===== src/rtl/wb_module_bridge.sv =====
// Wishbone classic slave fronting the user-project module array: decodes a hit into
// module select / word offset / write strobe and returns the muxed read data with a one-cycle ack.
module wb_module_bridge #(
  parameter logic [31:0] BASE_ADDR = 32'h3000_0000,
  parameter logic [31:0] BASE_MASK = 32'hFFFF_0000,
  parameter int          MOD_LSB   = 8,
  parameter int          READ_WAIT = 2
) (
  input  logic                 wb_clk_i,
  input  logic                 wb_rst_i,
  input  logic                 wbs_cyc_i,
  input  logic                 wbs_stb_i,
  input  logic                 wbs_we_i,
  input  logic [3:0]           wbs_sel_i,
  input  logic [31:0]          wbs_adr_i,
  input  logic [31:0]          wbs_dat_i,
  output logic                 wbs_ack_o,
  output logic [31:0]          wbs_dat_o,
  output logic                 we_o,
  output logic [2:0]           addr_o,
  output logic [MOD_LSB-3:0]   reg_addr_o,
  output logic [3:0]           sel_o,
  output logic [31:0]          wdata_o,
  input  logic [31:0]          rdata_i
);

  typedef enum logic [1:0] {
    IDLE   = 2'd0,
    ACCESS = 2'd1,
    ACK    = 2'd2
  } state_t;

  state_t     state_q;
  state_t     state_d;
  logic [3:0] cnt_q;
  logic [3:0] cnt_d;
  logic       is_wr_q;
  logic       hit;
  logic       latch;
  logic       access_done;
  logic       rd_latch;
  logic       ack_d;
  logic       we_d;

  assign hit = wbs_cyc_i & wbs_stb_i &
               ((wbs_adr_i & BASE_MASK) == (BASE_ADDR & BASE_MASK));

  // A write leaves ACCESS after one cycle; a read once the wait counter has drained.
  assign access_done = is_wr_q || (cnt_q == 4'd0);

  always_ff @(posedge wb_clk_i) begin
    if (wb_rst_i) begin
      state_q <= IDLE;
    end else begin
      state_q <= state_d;
    end
  end

  always_comb begin
    state_d = state_q;
    case (state_q)
      IDLE: begin
        if (hit) state_d = ACCESS;
      end
      ACCESS: begin
        if (!wbs_cyc_i)       state_d = IDLE;
        else if (access_done) state_d = ACK;
      end
      ACK: begin
        state_d = IDLE;
      end
      default: begin
        state_d = IDLE;
      end
    endcase
  end

  always_comb begin
    latch    = 1'b0;
    we_d     = 1'b0;
    ack_d    = 1'b0;
    rd_latch = 1'b0;
    cnt_d    = cnt_q;
    case (state_q)
      IDLE: begin
        if (hit) begin
          latch = 1'b1;
          we_d  = wbs_we_i;
          cnt_d = 4'(READ_WAIT);
        end
      end
      ACCESS: begin
        if (wbs_cyc_i) begin
          ack_d    = access_done;
          rd_latch = access_done && !is_wr_q;
        end
        if (cnt_q != 4'd0) cnt_d = cnt_q - 4'd1;
      end
      default: begin
        cnt_d = cnt_q;
      end
    endcase
  end

  // Request fields hold their last value in IDLE so the modules never see them glitch.
  always_ff @(posedge wb_clk_i) begin
    if (wb_rst_i) begin
      cnt_q      <= '0;
      is_wr_q    <= 1'b0;
      wbs_ack_o  <= 1'b0;
      we_o       <= 1'b0;
      addr_o     <= '0;
      reg_addr_o <= '0;
      sel_o      <= '0;
      wdata_o    <= '0;
      wbs_dat_o  <= '0;
    end else begin
      cnt_q     <= cnt_d;
      wbs_ack_o <= ack_d;
      we_o      <= we_d;
      if (latch) begin
        is_wr_q    <= wbs_we_i;
        addr_o     <= wbs_adr_i[MOD_LSB+2:MOD_LSB];
        reg_addr_o <= wbs_adr_i[MOD_LSB-1:2];
        sel_o      <= wbs_sel_i;
        wdata_o    <= wbs_dat_i;
      end
      if (rd_latch) wbs_dat_o <= rdata_i;
    end
  end

endmodule


===== config.mk =====
export PLATFORM = ihp-sg13g2
export DESIGN_NAME = wb_module_bridge
export DESIGN_NICKNAME = d
export VERILOG_FILES = /design/src/rtl/wb_module_bridge.sv
export SDC_FILE = /design/constraint.sdc
export NUM_CORES = 1
export LEC_CHECK = 0
export ABC_AREA = 1
export ABC_CLOCK_PERIOD_IN_PS = 1700
export BUFFER_PORTS_ARGS = -buffer_cell sg13g2_buf_2
export CAP_MARGIN = 20
export CORE_ASPECT_RATIO = 1.4
export CORE_MARGIN = 20
export CORE_UTILIZATION = 50
export CTS_BUF_LIST = sg13g2_buf_4 sg13g2_buf_8
export DETAILED_ROUTE_END_ITERATION = 10
export PLACE_DENSITY = 0.89
export SYNTH_ARGS = -nofsm -noshare
export SYNTH_HDL_FRONTEND = slang
export SYNTH_SLANG_ARGS = --single-unit

===== constraint.sdc =====
create_clock -name wb_clk_i -period 1.7 [get_ports wb_clk_i]
set_clock_uncertainty 0.2 [all_clocks]
set_input_delay 0.425 -clock wb_clk_i [delete_from_list [all_inputs] [get_ports wb_clk_i]]
set_output_delay 0.425 -clock wb_clk_i [all_outputs]
set_load 0.1 [all_outputs]

# After elaboration in Yosys (flattened, before gate mapping)
# Cells that the tools add are included.
[totals] input_bits=105 register_bits=86
[classes] n_bitwise=6 n_addsub=1 n_mux=11 reduce_logical=11 eq_ne=5
[op_table] operator="== test 16 x 14 -> 1 bit (second input constant)" count=1
[op_table] operator="two-way mux 4 bit" count=2
[op_table] operator="one-hot mux 4 bit (2 select lines)" count=1
[op_table] operator="two-way mux 2 bit" count=3
[op_table] operator="OR reduction 3 bit" count=2
[op_table] operator="logical NOT 4 bit" count=1
[op_table] operator="two-way mux 1 bit" count=4
[op_table] operator="inequality test 2 bit (second input constant)" count=2
[op_table] operator="inverter 1 bit" count=4
[op_table] operator="one-hot mux 2 bit (2 select lines)" count=1
[op_table] operator="nonzero test 4 bit" count=1
[op_table] operator="subtractor 4 x 1 -> 4 bit (second input constant)" count=1
[op_table] operator="inequality test 3 bit (second input constant)" count=1
[op_table] operator="AND reduction 3 bit" count=1
[op_table] operator="AND 1 bit" count=2
[op_table] operator="== test 2 x 1 -> 1 bit (second input constant)" count=1
[op_table] operator="logical NOT 2 bit" count=1
[op_table] operator="AND reduction 2 bit" count=1
[op_table] operator="nonzero test 2 bit" count=1
[op_table] operator="logical AND 1 bit" count=1
[op_table] operator="logical NOT 1 bit" count=1
[op_table] operator="logical OR 1 bit" count=1

# Depth between registers and ports, before layout
# Gate-level depths: netlist of run 1.
[depth] ltp_word=5 depth_mapped=11

# Worst setup path before layout of run 1
# No wires, ideal clock.
[synth_path] path_type="input port to flip-flop" from="input port wbs_adr_i[24]" to="register wdata_o[10]" required_ns=1.372 t_arrival_ns=1.073 setup_ns=0.128 path_buffers=3 path_stages=10 slack_ns=0.299 path_cell_list="nor2_1 > nand2_1 > nor2b_1 > nand4_1 > buf_4 > inv_4 > buf_8 > buf_8 > nor2_1 > nor3_2"
[synth_via] elab_chain_len=4
[synth_rtl] item="start: declaration" line="15" rtl="input logic [31:0] wbs_adr_i,"
[synth_rtl] item="== test 16 x 14 -> 1 bit" line="46" rtl="((wbs_adr_i & BASE_MASK) == (BASE_ADDR & BASE_MASK));"
[synth_rtl] item="AND 1 bit" line="45" rtl="assign hit = wbs_cyc_i & wbs_stb_i &"
[synth_rtl] item="two-way mux 1 bit" line="86" rtl="if (hit) begin"
[synth_rtl] item="two-way mux 1 bit" line="84" rtl="case (state_q)"
[synth_rtl] item="end signal: assignment" line="126" rtl="wdata_o <= wbs_dat_i;"
[synth_rtl] item="end: declaration" line="23" rtl="output logic [31:0] wdata_o,"
# Every way passes these cells.
# A chain may end at the register's enable or synchronous reset.

# Worst setup path in the final report of run 1
[layout_path] from="register state_q[0]" to="register wbs_dat_o[30]"
[layout_via] elab_chain_len=2
[layout_rtl] item="start: declaration" line="33" rtl="state_t state_q;"
[layout_rtl] item="start signal: assignment" line="55" rtl="state_q <= state_d;"
[layout_rtl] item="== test 2 x 1 -> 1 bit" line="84"
[layout_rtl] item="two-way mux 1 bit" line="84"
[layout_rtl] item="end signal: assignment" line="128" rtl="if (rd_latch) wbs_dat_o <= rdata_i;"
[layout_rtl] item="end: declaration" line="18" rtl="output logic [31:0] wbs_dat_o,"
# Every way passes these cells.

==> results of run 1 <==
-- layer usage --
| metal | wire length [µm] | vias to the layer above |
|---|---|---|
| Metal1 | - | 1886 |
| Metal2 | 8750 | 1443 |
| Metal3 | 7000 | 35 |
| Metal4 | 106 | 0 |
| Metal5 | 0 | - |
-- flip-flops by register name (all words and copies together) (netlist names) --
signal and flops:
wdata_o 32, cnt_q 4, we_o 1, sel_o 4
is_wr_q 1, reg_addr_o 6, state_q 2, wbs_ack_o 1
wbs_dat_o 32, addr_o 3
-- worst max path at each step --
stage                        from             to
finish                 state_q[0]  wbs_dat_o[30]
global route             cnt_q[0]  wbs_dat_o[24]
CTS                     addr_o[0]      addr_o[0]
detailed placement      wbs_cyc_i    wdata_o[21]
global placement        wbs_cyc_i    wdata_o[15]
floorplan           wbs_adr_i[24]    wdata_o[10]
-- critical path, cell delays in order (launching register included) --
cell      delay (ns)
dfrbpq_1        0.18
nor2b_2         0.16
nand2_2         0.09
nor2_2          0.07
nand2_1         0.13
buf_2           0.15
buf_1           0.15
o21ai_1         0.11
a21oi_1         0.05
-- cells in the final DEF, fill, tap and decap left out, drive strengths merged --
master / instances
xnor2: 1
dfrbpq: 86
and2: 1
nor2: 104
nand4: 1
nor4: 1
nor2b: 4
a21oi: 33
nor3: 48
nand3: 6
nand2: 19
inv: 52
buf: 238
tiehi: 86
o21ai: 32
-- area by class of cell --
cell class              instances  area [µm²]
fillers                       647        3820
tie cells                      86         624
flip-flops and latches         86        4210
clock buffers                  17         392
inverters                      42         234
multi-input cells             250        2280
clock inverters                10        54.4
repair buffers                221        2030
-- power by group --
part	switching [µW]	total (µW)	internal (µW)
logic	73.9	142	67.6
clock network	512	1240	727
registers	0.00337	2730	2730
-- kinds of logic (layout without fill, tap and decap cells) --
| family | count (synthesis) | count (layout) | synth area share [%] |
|---|---|---|---|
| AND/OR/NAND/NOR | 184 | 184 | 23.6 |
| flip-flops | 86 | 86 | 59.3 |
| buffers and inverters | 69 | 290 | 8.48 |
| AO/OA/AOI/OAI | 65 | 65 | 8.30 |
| other | 1 | 86 | 0.102 |
| XOR/XNOR | 1 | 1 | 0.204 |
-- per-stage QoR --
| stage | cell area [µm²] | hold slack [ns] | TNS [ns] | std cells |
|---|---|---|---|---|
| 2_1_floorplan | 7720 | 0.0600 | 0 | 491 |
| 3_3_place_gp | 9380 | 0.0746 | 0 | 685 |
| 3_5_place_dp | 9380 | 0.0798 | -0.122 | 685 |
| 4_1_cts | 9830 | 0.0485 | 0 | 712 |
| 5_1_grt | 9830 | 0.0417 | 0 | 712 |
| 6_report | 9830 | 0.0620 | 0 | 712 |
==> results by group, run 1 <==
Floorplanning
  – I/O pins: between 150 and 200
  – Die Ht: roughly 180 µm
  – Starting Density: 52.0%
  – Die ar.: about 25000 µm²
  – Cell Rows: 36
  – Core area: roughly 14000 µm²
  – Die Wd: approximately 140 µm
  – Tap cell count: 0

Placement
  – GPL Wtd Cong: between 0.6 and 0.7
  – Hpwl dp: 13500 µm
  – IO Port Bufs: 176
  – Pre-CTS setup slack: -0.0352 ns

Global route
  – First-pass GRT wire length: around 24000 µm
  – Metal4 usage in global routing: 0%
  – Routing usage on Metal2: 22.1%
  – Pin count of the biggest net entering global routing: 17
  – Vias in the first global route: around 3500
  – Initial antenna violation count: 0
  – Total grt overflow: 0
  – Grt peak-use layer: Metal2
  – Total Routing Usage GR: 8.54%
  – Global Route Metal3 Usage: a little over an eighth

Detailed routing
  – Initial DRC Count: approximately 140
  – WL/cell: 22.3 µm
  – Final wirelength: ~16000 µm
  – Via count: roughly 3400
  – Final ANT Viol Nets: 0
  – DR pass1 iterations: 4
  – DR vias/cell: approximately 4.7
  – DRC: 0

Hold path
  – Hold path depth: 3
  – Worst Hold Class: primary input to register
  – Worst Hold Endpoint: we_o
  – Min-delay src: wbs_we_i

Worst setup path
  – CP Launch Type: register
  – CP arrival: ~1.4 ns
  – Worst reg2reg path depth: 8
  – WP data required: 1.71 ns
  – R2R Setup Slk: 0.29 ns
  – FF-to-FF End: wbs_dat_o[30]
  – Crit-path max FO: 8
  – CP Capture Type: register
  – WS Path Type: register to register
  – Reg2Reg Launch Point: state_q[0]

Run status
  – Status: complete, but fails checks
  – Failing checks: fanout limit

Timing
  – Pins over their fanout limit: 1
  – Worst Tran Pin Value: ~0.23 ns
  – Final worst slack: just under 0.3 ns
  – Slew Limit Fails: 0
  – Hold Violations, Final: 0
  – Endpoints failing setup: 0
  – Final Cycle Share: ~83%
  – Slew HR: between 90% and 100%
  – RSZ-0062 raised after global routing: false
  – Upper clock frequency limit: 711 MHz
  – Crit path time final: about 1.4 ns

Synth
  – List of most frequent post-synthesis cells: 102 x nor2_1, 86 x dfrbpq_1, 41 x inv_1
  – Synth warn: 1
  – Cell Area, Synth: between 7000 and 8000 µm²
  – Synthesis-stage register bit count: 86
  – Synth top area share: between 50% and 60%
  – Syn Area/Cell: between 15 and 20 µm²
  – Cells after synthesis: around 400
  – Sequential-to-total area share from yosys stat: around 59%
  – Post-synth cell types: 23
  – Leading area contributor after synthesis: dfrbpq_1
  – Main synth FF type: dfrbpq_1
  – Area contributors post-synth: dfrbpq_1 59%, nor2_1 10%, nor3_2 6.7%
  – Count leader, synth: nor2_1

Power and ir drop
  – Peak VDD IR: 3.61 mV
  – LEAKAGE: between 0.2 and 0.3 µW
  – Total power draw: about 4100 µW
  – PD cells: 419 nW/µm²

Clock tree
  – H-tree depth: 4
  – Clk root buf: buf_4
  – Clk pin slew, worst setup/hold paths: 0.03 ns
  – # Post-CTS Setup Buffers: 0
  – Worst skew pair latency: about 0.33 ns
  – Post-CTS resize count: 0
  – CTS tree: built
  – Hold_buf cts: 0
  – Num CTS Buffers: 17
  – Total clock sinks: 86
  – Clock Tree Buf Depth: 2

Run
  – Max-Cap Viols: 0

Layout
  – Diode count: 0
  – Final Util: between 70% and 80%
  – Area grow syn2layout: 38.4%
  – Fraction of layout cells with a size suffix above 1: approximately 34%
  – Nets@finish: between 800 and 900
Note: power is estimated with default switching activity, not from simulation.
==> run 2, diff against run 1 <==
Settings changed: ABC_CLOCK_PERIOD_IN_PS 1700 to 1400.
Clock period 1.7 ns to 1.4 ns, I/O delays scaled along.
==> run 2 against run 1 <==
Compared with the run above: the run still ends with fanout limit unresolved; core utilization up 7.2 points; clock-buffer cell count unchanged; worst setup slack worse by 0.25 ns; cell area up 10%; global-route usage up 1.4 points; fmax up 3.9%; critical path type unchanged; highest routed layer unchanged.
==> results by group, run 2 (synthesis results as in run 1) <==
Clock tree
  – Total clock sinks: 86 (unchanged)
  – Worst skew pair latency: 0.34 ns (about the same)
  – CTS tree: built
  – H-tree depth: 4 (unchanged)
  – Num CTS Buffers: 17 (unchanged)
  – Clock Tree Buf Depth: 2 (unchanged)
  – Clk pin slew, worst setup/hold paths: 0.04 ns (about the same)
  – Clk root buf: buf_4

Detailed routing
  – DR pass1 iterations: 4 (unchanged)
  – WL/cell: 26.2 µm (+18%)
  – Initial DRC Count: 250 (+74%)
  – Final wirelength: 20100 µm (+27%)
  – DRC: 0 (unchanged)
  – Final ANT Viol Nets: 0 (unchanged)
  – Via count: 4014 (+19%)
  – DR vias/cell: 5.23 (+11%)

Power and ir drop
  – LEAKAGE: 0.272 µW (-9.1%)
  – Peak VDD IR: 5.99 mV (+66%)
  – PD cells: 474 nW/µm² (+13%)
  – Total power draw: 5120 µW (+25%)

Timing
  – RSZ-0062 raised after global routing: true
  – Worst Tran Pin Value: 0.232 ns (+0.00134 ns)
  – Slew HR: 90.7% (about the same)
  – Pins over their fanout limit: 1 (unchanged)
  – Upper clock frequency limit: 738 MHz (+3.9%)
  – Endpoints failing setup: 0 (unchanged)
  – Final Cycle Share: 96.7% (+14 points)
  – Slew Limit Fails: 0 (unchanged)
  – Minimum hold slack: 0.0200 ns (-0.0421 ns)
  – Setup TNS: 0 ns (unchanged)
  – Hold Violations, Final: 0 (unchanged)
  – Crit path time final: 1.35 ns (-0.0525 ns)

Layout
  – Fill count: 523 (-19%)
  – Nets@finish: 865 (+6.9%)
  – Most frequent cells in the layout: 185 x buf_2, 102 x nor2_1, 86 x tiehi
  – Multi-input gate area: 2280 µm² (unchanged)
  – Area grow syn2layout: 52.3%
  – Fraction of layout cells with a size suffix above 1: 34.0% (+0.42 points)
  – Commonest non-fill, non-tap cell in the layout: buf_2
  – Post-route cell area: 10800 µm² (+10%)
  – Diode count: 0 (unchanged)
  – Largest registers: wbs_dat_o: 32 flops, wdata_o: 32 flops, reg_addr_o: 6 flops
  – Storage element area: 4210 µm² (about the same)

Worst setup path
  – CP arrival: 1.37 ns (-0.05 ns)
  – WP data required: 1.41 ns (-0.30 ns)
  – CP Launch Type: register
  – CP Capture Type: register
  – WS Path Type: register to register
  – Crit-path max FO: 8 (unchanged)
  – Worst path cell trace: nor2_2 > nand3_1 > inv_1 > nand2_1 > buf_4 > buf_4 > buf_1 > o21ai_1 > a21oi_1
  – Worst path max stage delay: 0.20 ns (+0.02 ns)
  – Reg2Reg Launch Point: cnt_q[0]
  – Slowest cell on the critical path: dfrbpq_1
  – R2R Setup Slk: 0.05 ns (-0.25 ns)
  – FF-to-FF End: wbs_dat_o[14]
  – Most common cell on crit path: buf_4
  – Worst reg2reg path depth: 9 (+1)

Placement
  – IO Port Bufs: 176 (unchanged)
  – Hpwl dp: 14400 µm (+6.7%)
  – GPL Wtd Cong: 0.597 (-0.55%)
  – Post-place instance area: 9640 µm² (+2.7%)

Global route
  – First-pass GRT wire length: 27400 µm (+15%)
  – Grt peak-use layer: Metal2
  – Vias in the first global route: 3737 (+6.9%)
  – Pin count of the biggest net entering global routing: 17 (unchanged)
  – Initial antenna violation count: 0 (unchanged)
  – Total grt overflow: 0 (unchanged)
  – Total Routing Usage GR: 9.94% (+1.4 points)
  – Global Route Metal3 Usage: 13.8% (+0.72 points)
  – Metal4 usage in global routing: 0.561% (+0.56 points)
  – Routing usage on Metal2: 27.0% (+4.9 points)

Floorplanning
  – Die ar.: 25500 µm² (unchanged)
  – Tap cell count: 0 (unchanged)
  – Die Wd: 141 µm (unchanged)
  – Die Ht: 181 µm (unchanged)
  – I/O pins: 184 (unchanged)
  – Starting Density: 52.0% (unchanged)
  – Core area: 13700 µm² (unchanged)
  – Cell Rows: 36 (unchanged)

Hold path
  – Min-delay src: rdata_i[0]
  – Worst Hold Endpoint: wbs_dat_o[0]
  – Worst Hold Class: primary input to register
  – Hold path depth: 3 (unchanged)

Run status
  – Failing checks: fanout limit
  – Status: complete, but fails checks

Run
  – Max-Cap Viols: 0 (unchanged)
[run 2: cell count changes in the layout (fill, tap and decap cells not counted)]
cell           before  now
buf_4               4   12
buf_8              21   29
dfrbpq_2            0    1
buf_1              33   26
dfrbpq_1           86   85
buf_2             180  185
dlygate4sd3_1       0   42
[run 2: per-stage QoR]
step / instances / setup slack [ns] / util [%]
2_1_floorplan: 491 / 0.0737 / -
3_3_place_gp: 694 / -0.143 / 70.6
3_5_place_dp: 694 / -0.217 / 70.6
4_1_cts: 743 / 0.0525 / 76.5
5_1_grt: 768 / -0.0328 / 79.2
6_report: 768 / 0.0457 / 79.2
[run 2: what timing repair did]
action | 4_1_cts | 5_1_grt
hold buffers | 22 | 20
setup buffers | 0 | 5
hold endpoints to repair | 22 | 20
resized for setup | 0 | 4
endpoints found under the setup margin | 0 | 12
[run 2: worst max-delay path: cells and delay by family (launching register included)]
family	cells	cell delay, ns
buffers and inverters	4	0.37
AOI/OAI and AO/OA	2	0.18
DFF	1	0.20
and+or+nand+nor	3	0.29
[run 2: worst max-delay path by stage]
stage	from	to
final	cnt_q[0]	wbs_dat_o[14]
after detailed placement	wbs_adr_i[28]	addr_o[2]
after CTS	cnt_q[0]	wbs_dat_o[14]
after global placement	wbs_cyc_i	wdata_o[24]
after global routing	cnt_q[1]	wbs_dat_o[16]
after floorplan	wbs_adr_i[24]	wdata_o[10]
[run 2: power breakdown]
part	internal, µW	total [µW]	switching, µW
sequential	3320	3320	0.00455
combinational	157	271	114
clock	884	1530	649
total	4360	5120	763
[run 2: final cells by class]
type / instances / area share (%)
Timing Repair Buffer: 277 / 27.9
Sequential cell: 86 / 39.0
Tie cell: 86 / 5.77
Multi-Input combinational cell: 250 / 21.1
Inverter: 42 / 2.16
Clock inverter: 10 / 0.503
Clock buffer: 17 / 3.62
[run 2: layer usage]
metal / wire length [µm] / vias to the layer above
Metal1: - / 2006
Metal2: 10900 / 1822
Metal3: 7790 / 186
Metal4: 1450 / 0
Metal5: 0 / -
==> run 3, diff against run 2 <==
Settings changed: ABC_CLOCK_PERIOD_IN_PS 1400 to 1200, CORE_UTILIZATION 50 to 45, PLACE_DENSITY 0.89 to 0.85, SKIP_LAST_GASP set to 1.
Clock period 1.4 ns to 1.2 ns, I/O delays scaled along.
==> run 3 against run 2 <==
Compared with the run above: the run ends with fanout limit, setup timing unresolved; combinational power fell by 9.6%; wire length fell by 7.4%; hold slack improved by 0.034 ns; largest cell class unchanged; highest routed layer unchanged.
==> results by group, run 3 (synthesis results as in run 1) <==
Layout
  – Largest registers: wbs_dat_o: 32 flops, wdata_o: 32 flops, reg_addr_o: 6 flops
  – Most frequent cells in the layout: 178 x buf_2, 86 x dfrbpq_1, 86 x tiehi
  – Diode count: 0 (unchanged)
  – Fill count: 623 (+19%)
  – Final Util: 73.5% (-5.8 points)
  – Area grow syn2layout: 56.9%
  – Fraction of layout cells with a size suffix above 1: 43.4% (+9.4 points)
  – Nets@finish: 846 (-2.2%)
  – Commonest non-fill, non-tap cell in the layout: buf_2

Run
  – Max-Cap Viols: 0 (unchanged)

Run status
  – Status: complete, but fails checks
  – Failing checks: fanout limit, setup timing

Worst setup path
  – WP data required: 1.10 ns (-0.31 ns)
  – CP arrival: 1.24 ns (-0.13 ns)
  – Slowest cell on the critical path: nand4_1
  – Worst path max stage delay: 0.16 ns (-0.04 ns)
  – Worst path buffer plus inverter count: 6 (+2)
  – Crit-path max FO: 6 (-2)
  – WS Path Type: primary input to register
  – CP Capture Type: register
  – Worst path cell trace: buf_16 > nand2_2 > inv_1 > nand2_2 > nor2_2 > nand4_1 > buf_4 > buf_8 > buf_16 > buf_1 > nor2_1 > nor3_1
  – Crit path max-delay family: buffers and inverters
  – CP Launch Type: primary input

Power and ir drop
  – Total power draw: 5920 µW (+16%)
  – LEAKAGE: 0.355 µW (+31%)
  – PD cells: 532 nW/µm² (+12%)
  – Clock power frac: 30.4% (+0.5 points)
  – NetSw: 869 µW (+14%)
  – Peak VDD IR: 6.83 mV (+14%)
  – Part of the power in registers: 65.5% (+0.7 points)
  – Gate power share: 4.1% (-1.2 points)
  – Power Internal: 5050 µW (+16%)
  – Sw frac: 14.7% (-0.22 points)

Placement
  – IO Port Bufs: 176 (unchanged)
  – GPL Wtd Cong: 0.591 (-1.1%)
  – Pre-CTS setup slack: -0.322 ns (-0.105 ns)
  – Hpwl dp: 14200 µm (-1.7%)

Timing
  – Upper clock frequency limit: 749 MHz
  – RSZ-0062 raised after global routing: true
  – Slew HR: 90.4% (-0.37 points)
  – Worst Tran Pin Value: 0.241 ns (+0.00937 ns)
  – Minimum hold slack: 0.0539 ns (+0.0339 ns)
  – Final worst slack: -0.136 ns (-0.181 ns)
  – Hold Violations, Final: 0 (unchanged)
  – Endpoints failing setup: 79 (+79)
  – Final Cycle Share: 111%
  – Slew Limit Fails: 0 (unchanged)
  – Setup TNS: -4.70 ns (-4.70 ns)
  – Crit path time final: about 1.3 ns
  – Pins over their fanout limit: 1 (unchanged)

Floorplanning
  – Core area: 15200 µm² (+11%)
  – Die ar.: 27600 µm² (+8.3%)
  – Die Wd: 146 µm (+3.9%)
  – Starting Density: 46.8% (-5.2 points)
  – Cell Rows: 38 (+5.6%)
  – Die Ht: 189 µm (+4.2%)
  – Tap cell count: 0 (unchanged)
  – I/O pins: 184 (unchanged)

Detailed routing
  – DR pass1 iterations: 4 (unchanged)
  – Final ANT Viol Nets: 0 (unchanged)
  – Via count: 3675 (-8.4%)
  – DRC: 0 (unchanged)
  – Final wirelength: 18600 µm (-7.4%)
  – Initial DRC Count: 206 (-18%)
  – WL/cell: 24.9 µm (-5.1%)
  – DR vias/cell: 4.91 (-6.1%)

Clock tree
  – Total clock sinks: 86 (unchanged)
  – Num CTS Buffers: 17 (unchanged)
  – Clock Tree Buf Depth: 2 (unchanged)
  – H-tree depth: 4 (unchanged)
  – Worst skew pair latency: 0.23 ns (-0.11 ns)
  – CTS tree: built
  – Clk pin slew, worst setup/hold paths: 0.03 ns (about the same)
  – Clk root buf: buf_8

Global route
  – Total Routing Usage GR: 8.65% (-1.3 points)
  – Total grt overflow: 0 (unchanged)
  – Pin count of the biggest net entering global routing: 17 (unchanged)
  – Initial antenna violation count: 0 (unchanged)
  – Vias in the first global route: 3751 (+0.37%)
  – First-pass GRT wire length: 26700 µm (-2.7%)

Hold path
  – Worst Hold Class: primary input to register
[run 3: cell count changes in the layout (fill, tap and decap cells not counted), sizes merged]
cell	before	now
buf	252	275
dlygate4sd3	42	0
[run 3: layout make-up]
cell class,count,area [µm²],area share [%]
flip-flops and latches,86,4210,37.8
multi-input cells,250,2490,22.4
clock inverters,10,54.4,0.488
inverters,42,241,2.17
clock buffers,17,401,3.60
tie cells,86,624,5.60
repair buffers,258,3120,28.0
[run 3: through the flow]
step / instance area (µm²) / cells
finish: 11100 / 749
global route: 11100 / 749
CTS: 10800 / 744
detailed placement: 9780 / 703
global placement: 9780 / 703
floorplan: 7780 / 491
[run 3: power by group through the flow]
stage	registers, µW	clock network, µW	logic [µW]
global route	3870	1940	265
detailed placement	3920	0	212
CTS	3880	1840	227
finish	3880	1800	245
floorplan	3920	0	71.4
global placement	3920	0	205
[run 3: path summary, 6_finish.rpt]
| check | start | to | slack, ns | cells past startpoint |
|---|---|---|---|---|
| setup / recovery | wbs_cyc_i | wdata_o[2] | -0.14 | 12 |
| hold reg to reg | wbs_dat_o[4] | wbs_dat_o[4] | 0.09 | 2 |
| hold / removal | wbs_we_i | we_o | 0.05 | 3 |
| setup reg to reg | state_q[0] | wbs_dat_o[7] | -0.11 | 9 |
[run 3: repair_timing]
| item | 4_1_cts | 5_1_grt |
|---|---|---|
| hold buffers | 0 | 0 |
| gates resized for setup | 59 | 38 |
| setup buffers | 15 | 6 |
| endpoints found under the setup margin | 64 | 84 |
| pin swaps | 16 | 12 |
[run 3: worst register-to-register path, stage by stage (launching register included)]
cell and delay [ns]:
dfrbpq_1 0.18, nor2b_2 0.12, nand2_2 0.07, nor2_2 0.08
nand2_2 0.07, buf_8 0.10, buf_16 0.08, buf_2 0.10
o21ai_1 0.13, a21oi_2 0.05
[run 3: layer usage]
layer / track usage [%] / up-vias / routed length, µm
Metal4: 0 / 0 / 365
Metal3: 12.1 / 79 / 7210
Metal2: 23.9 / 1626 / 11100
Metal1: - / 1970 / -
Metal5: 0 / - / 0
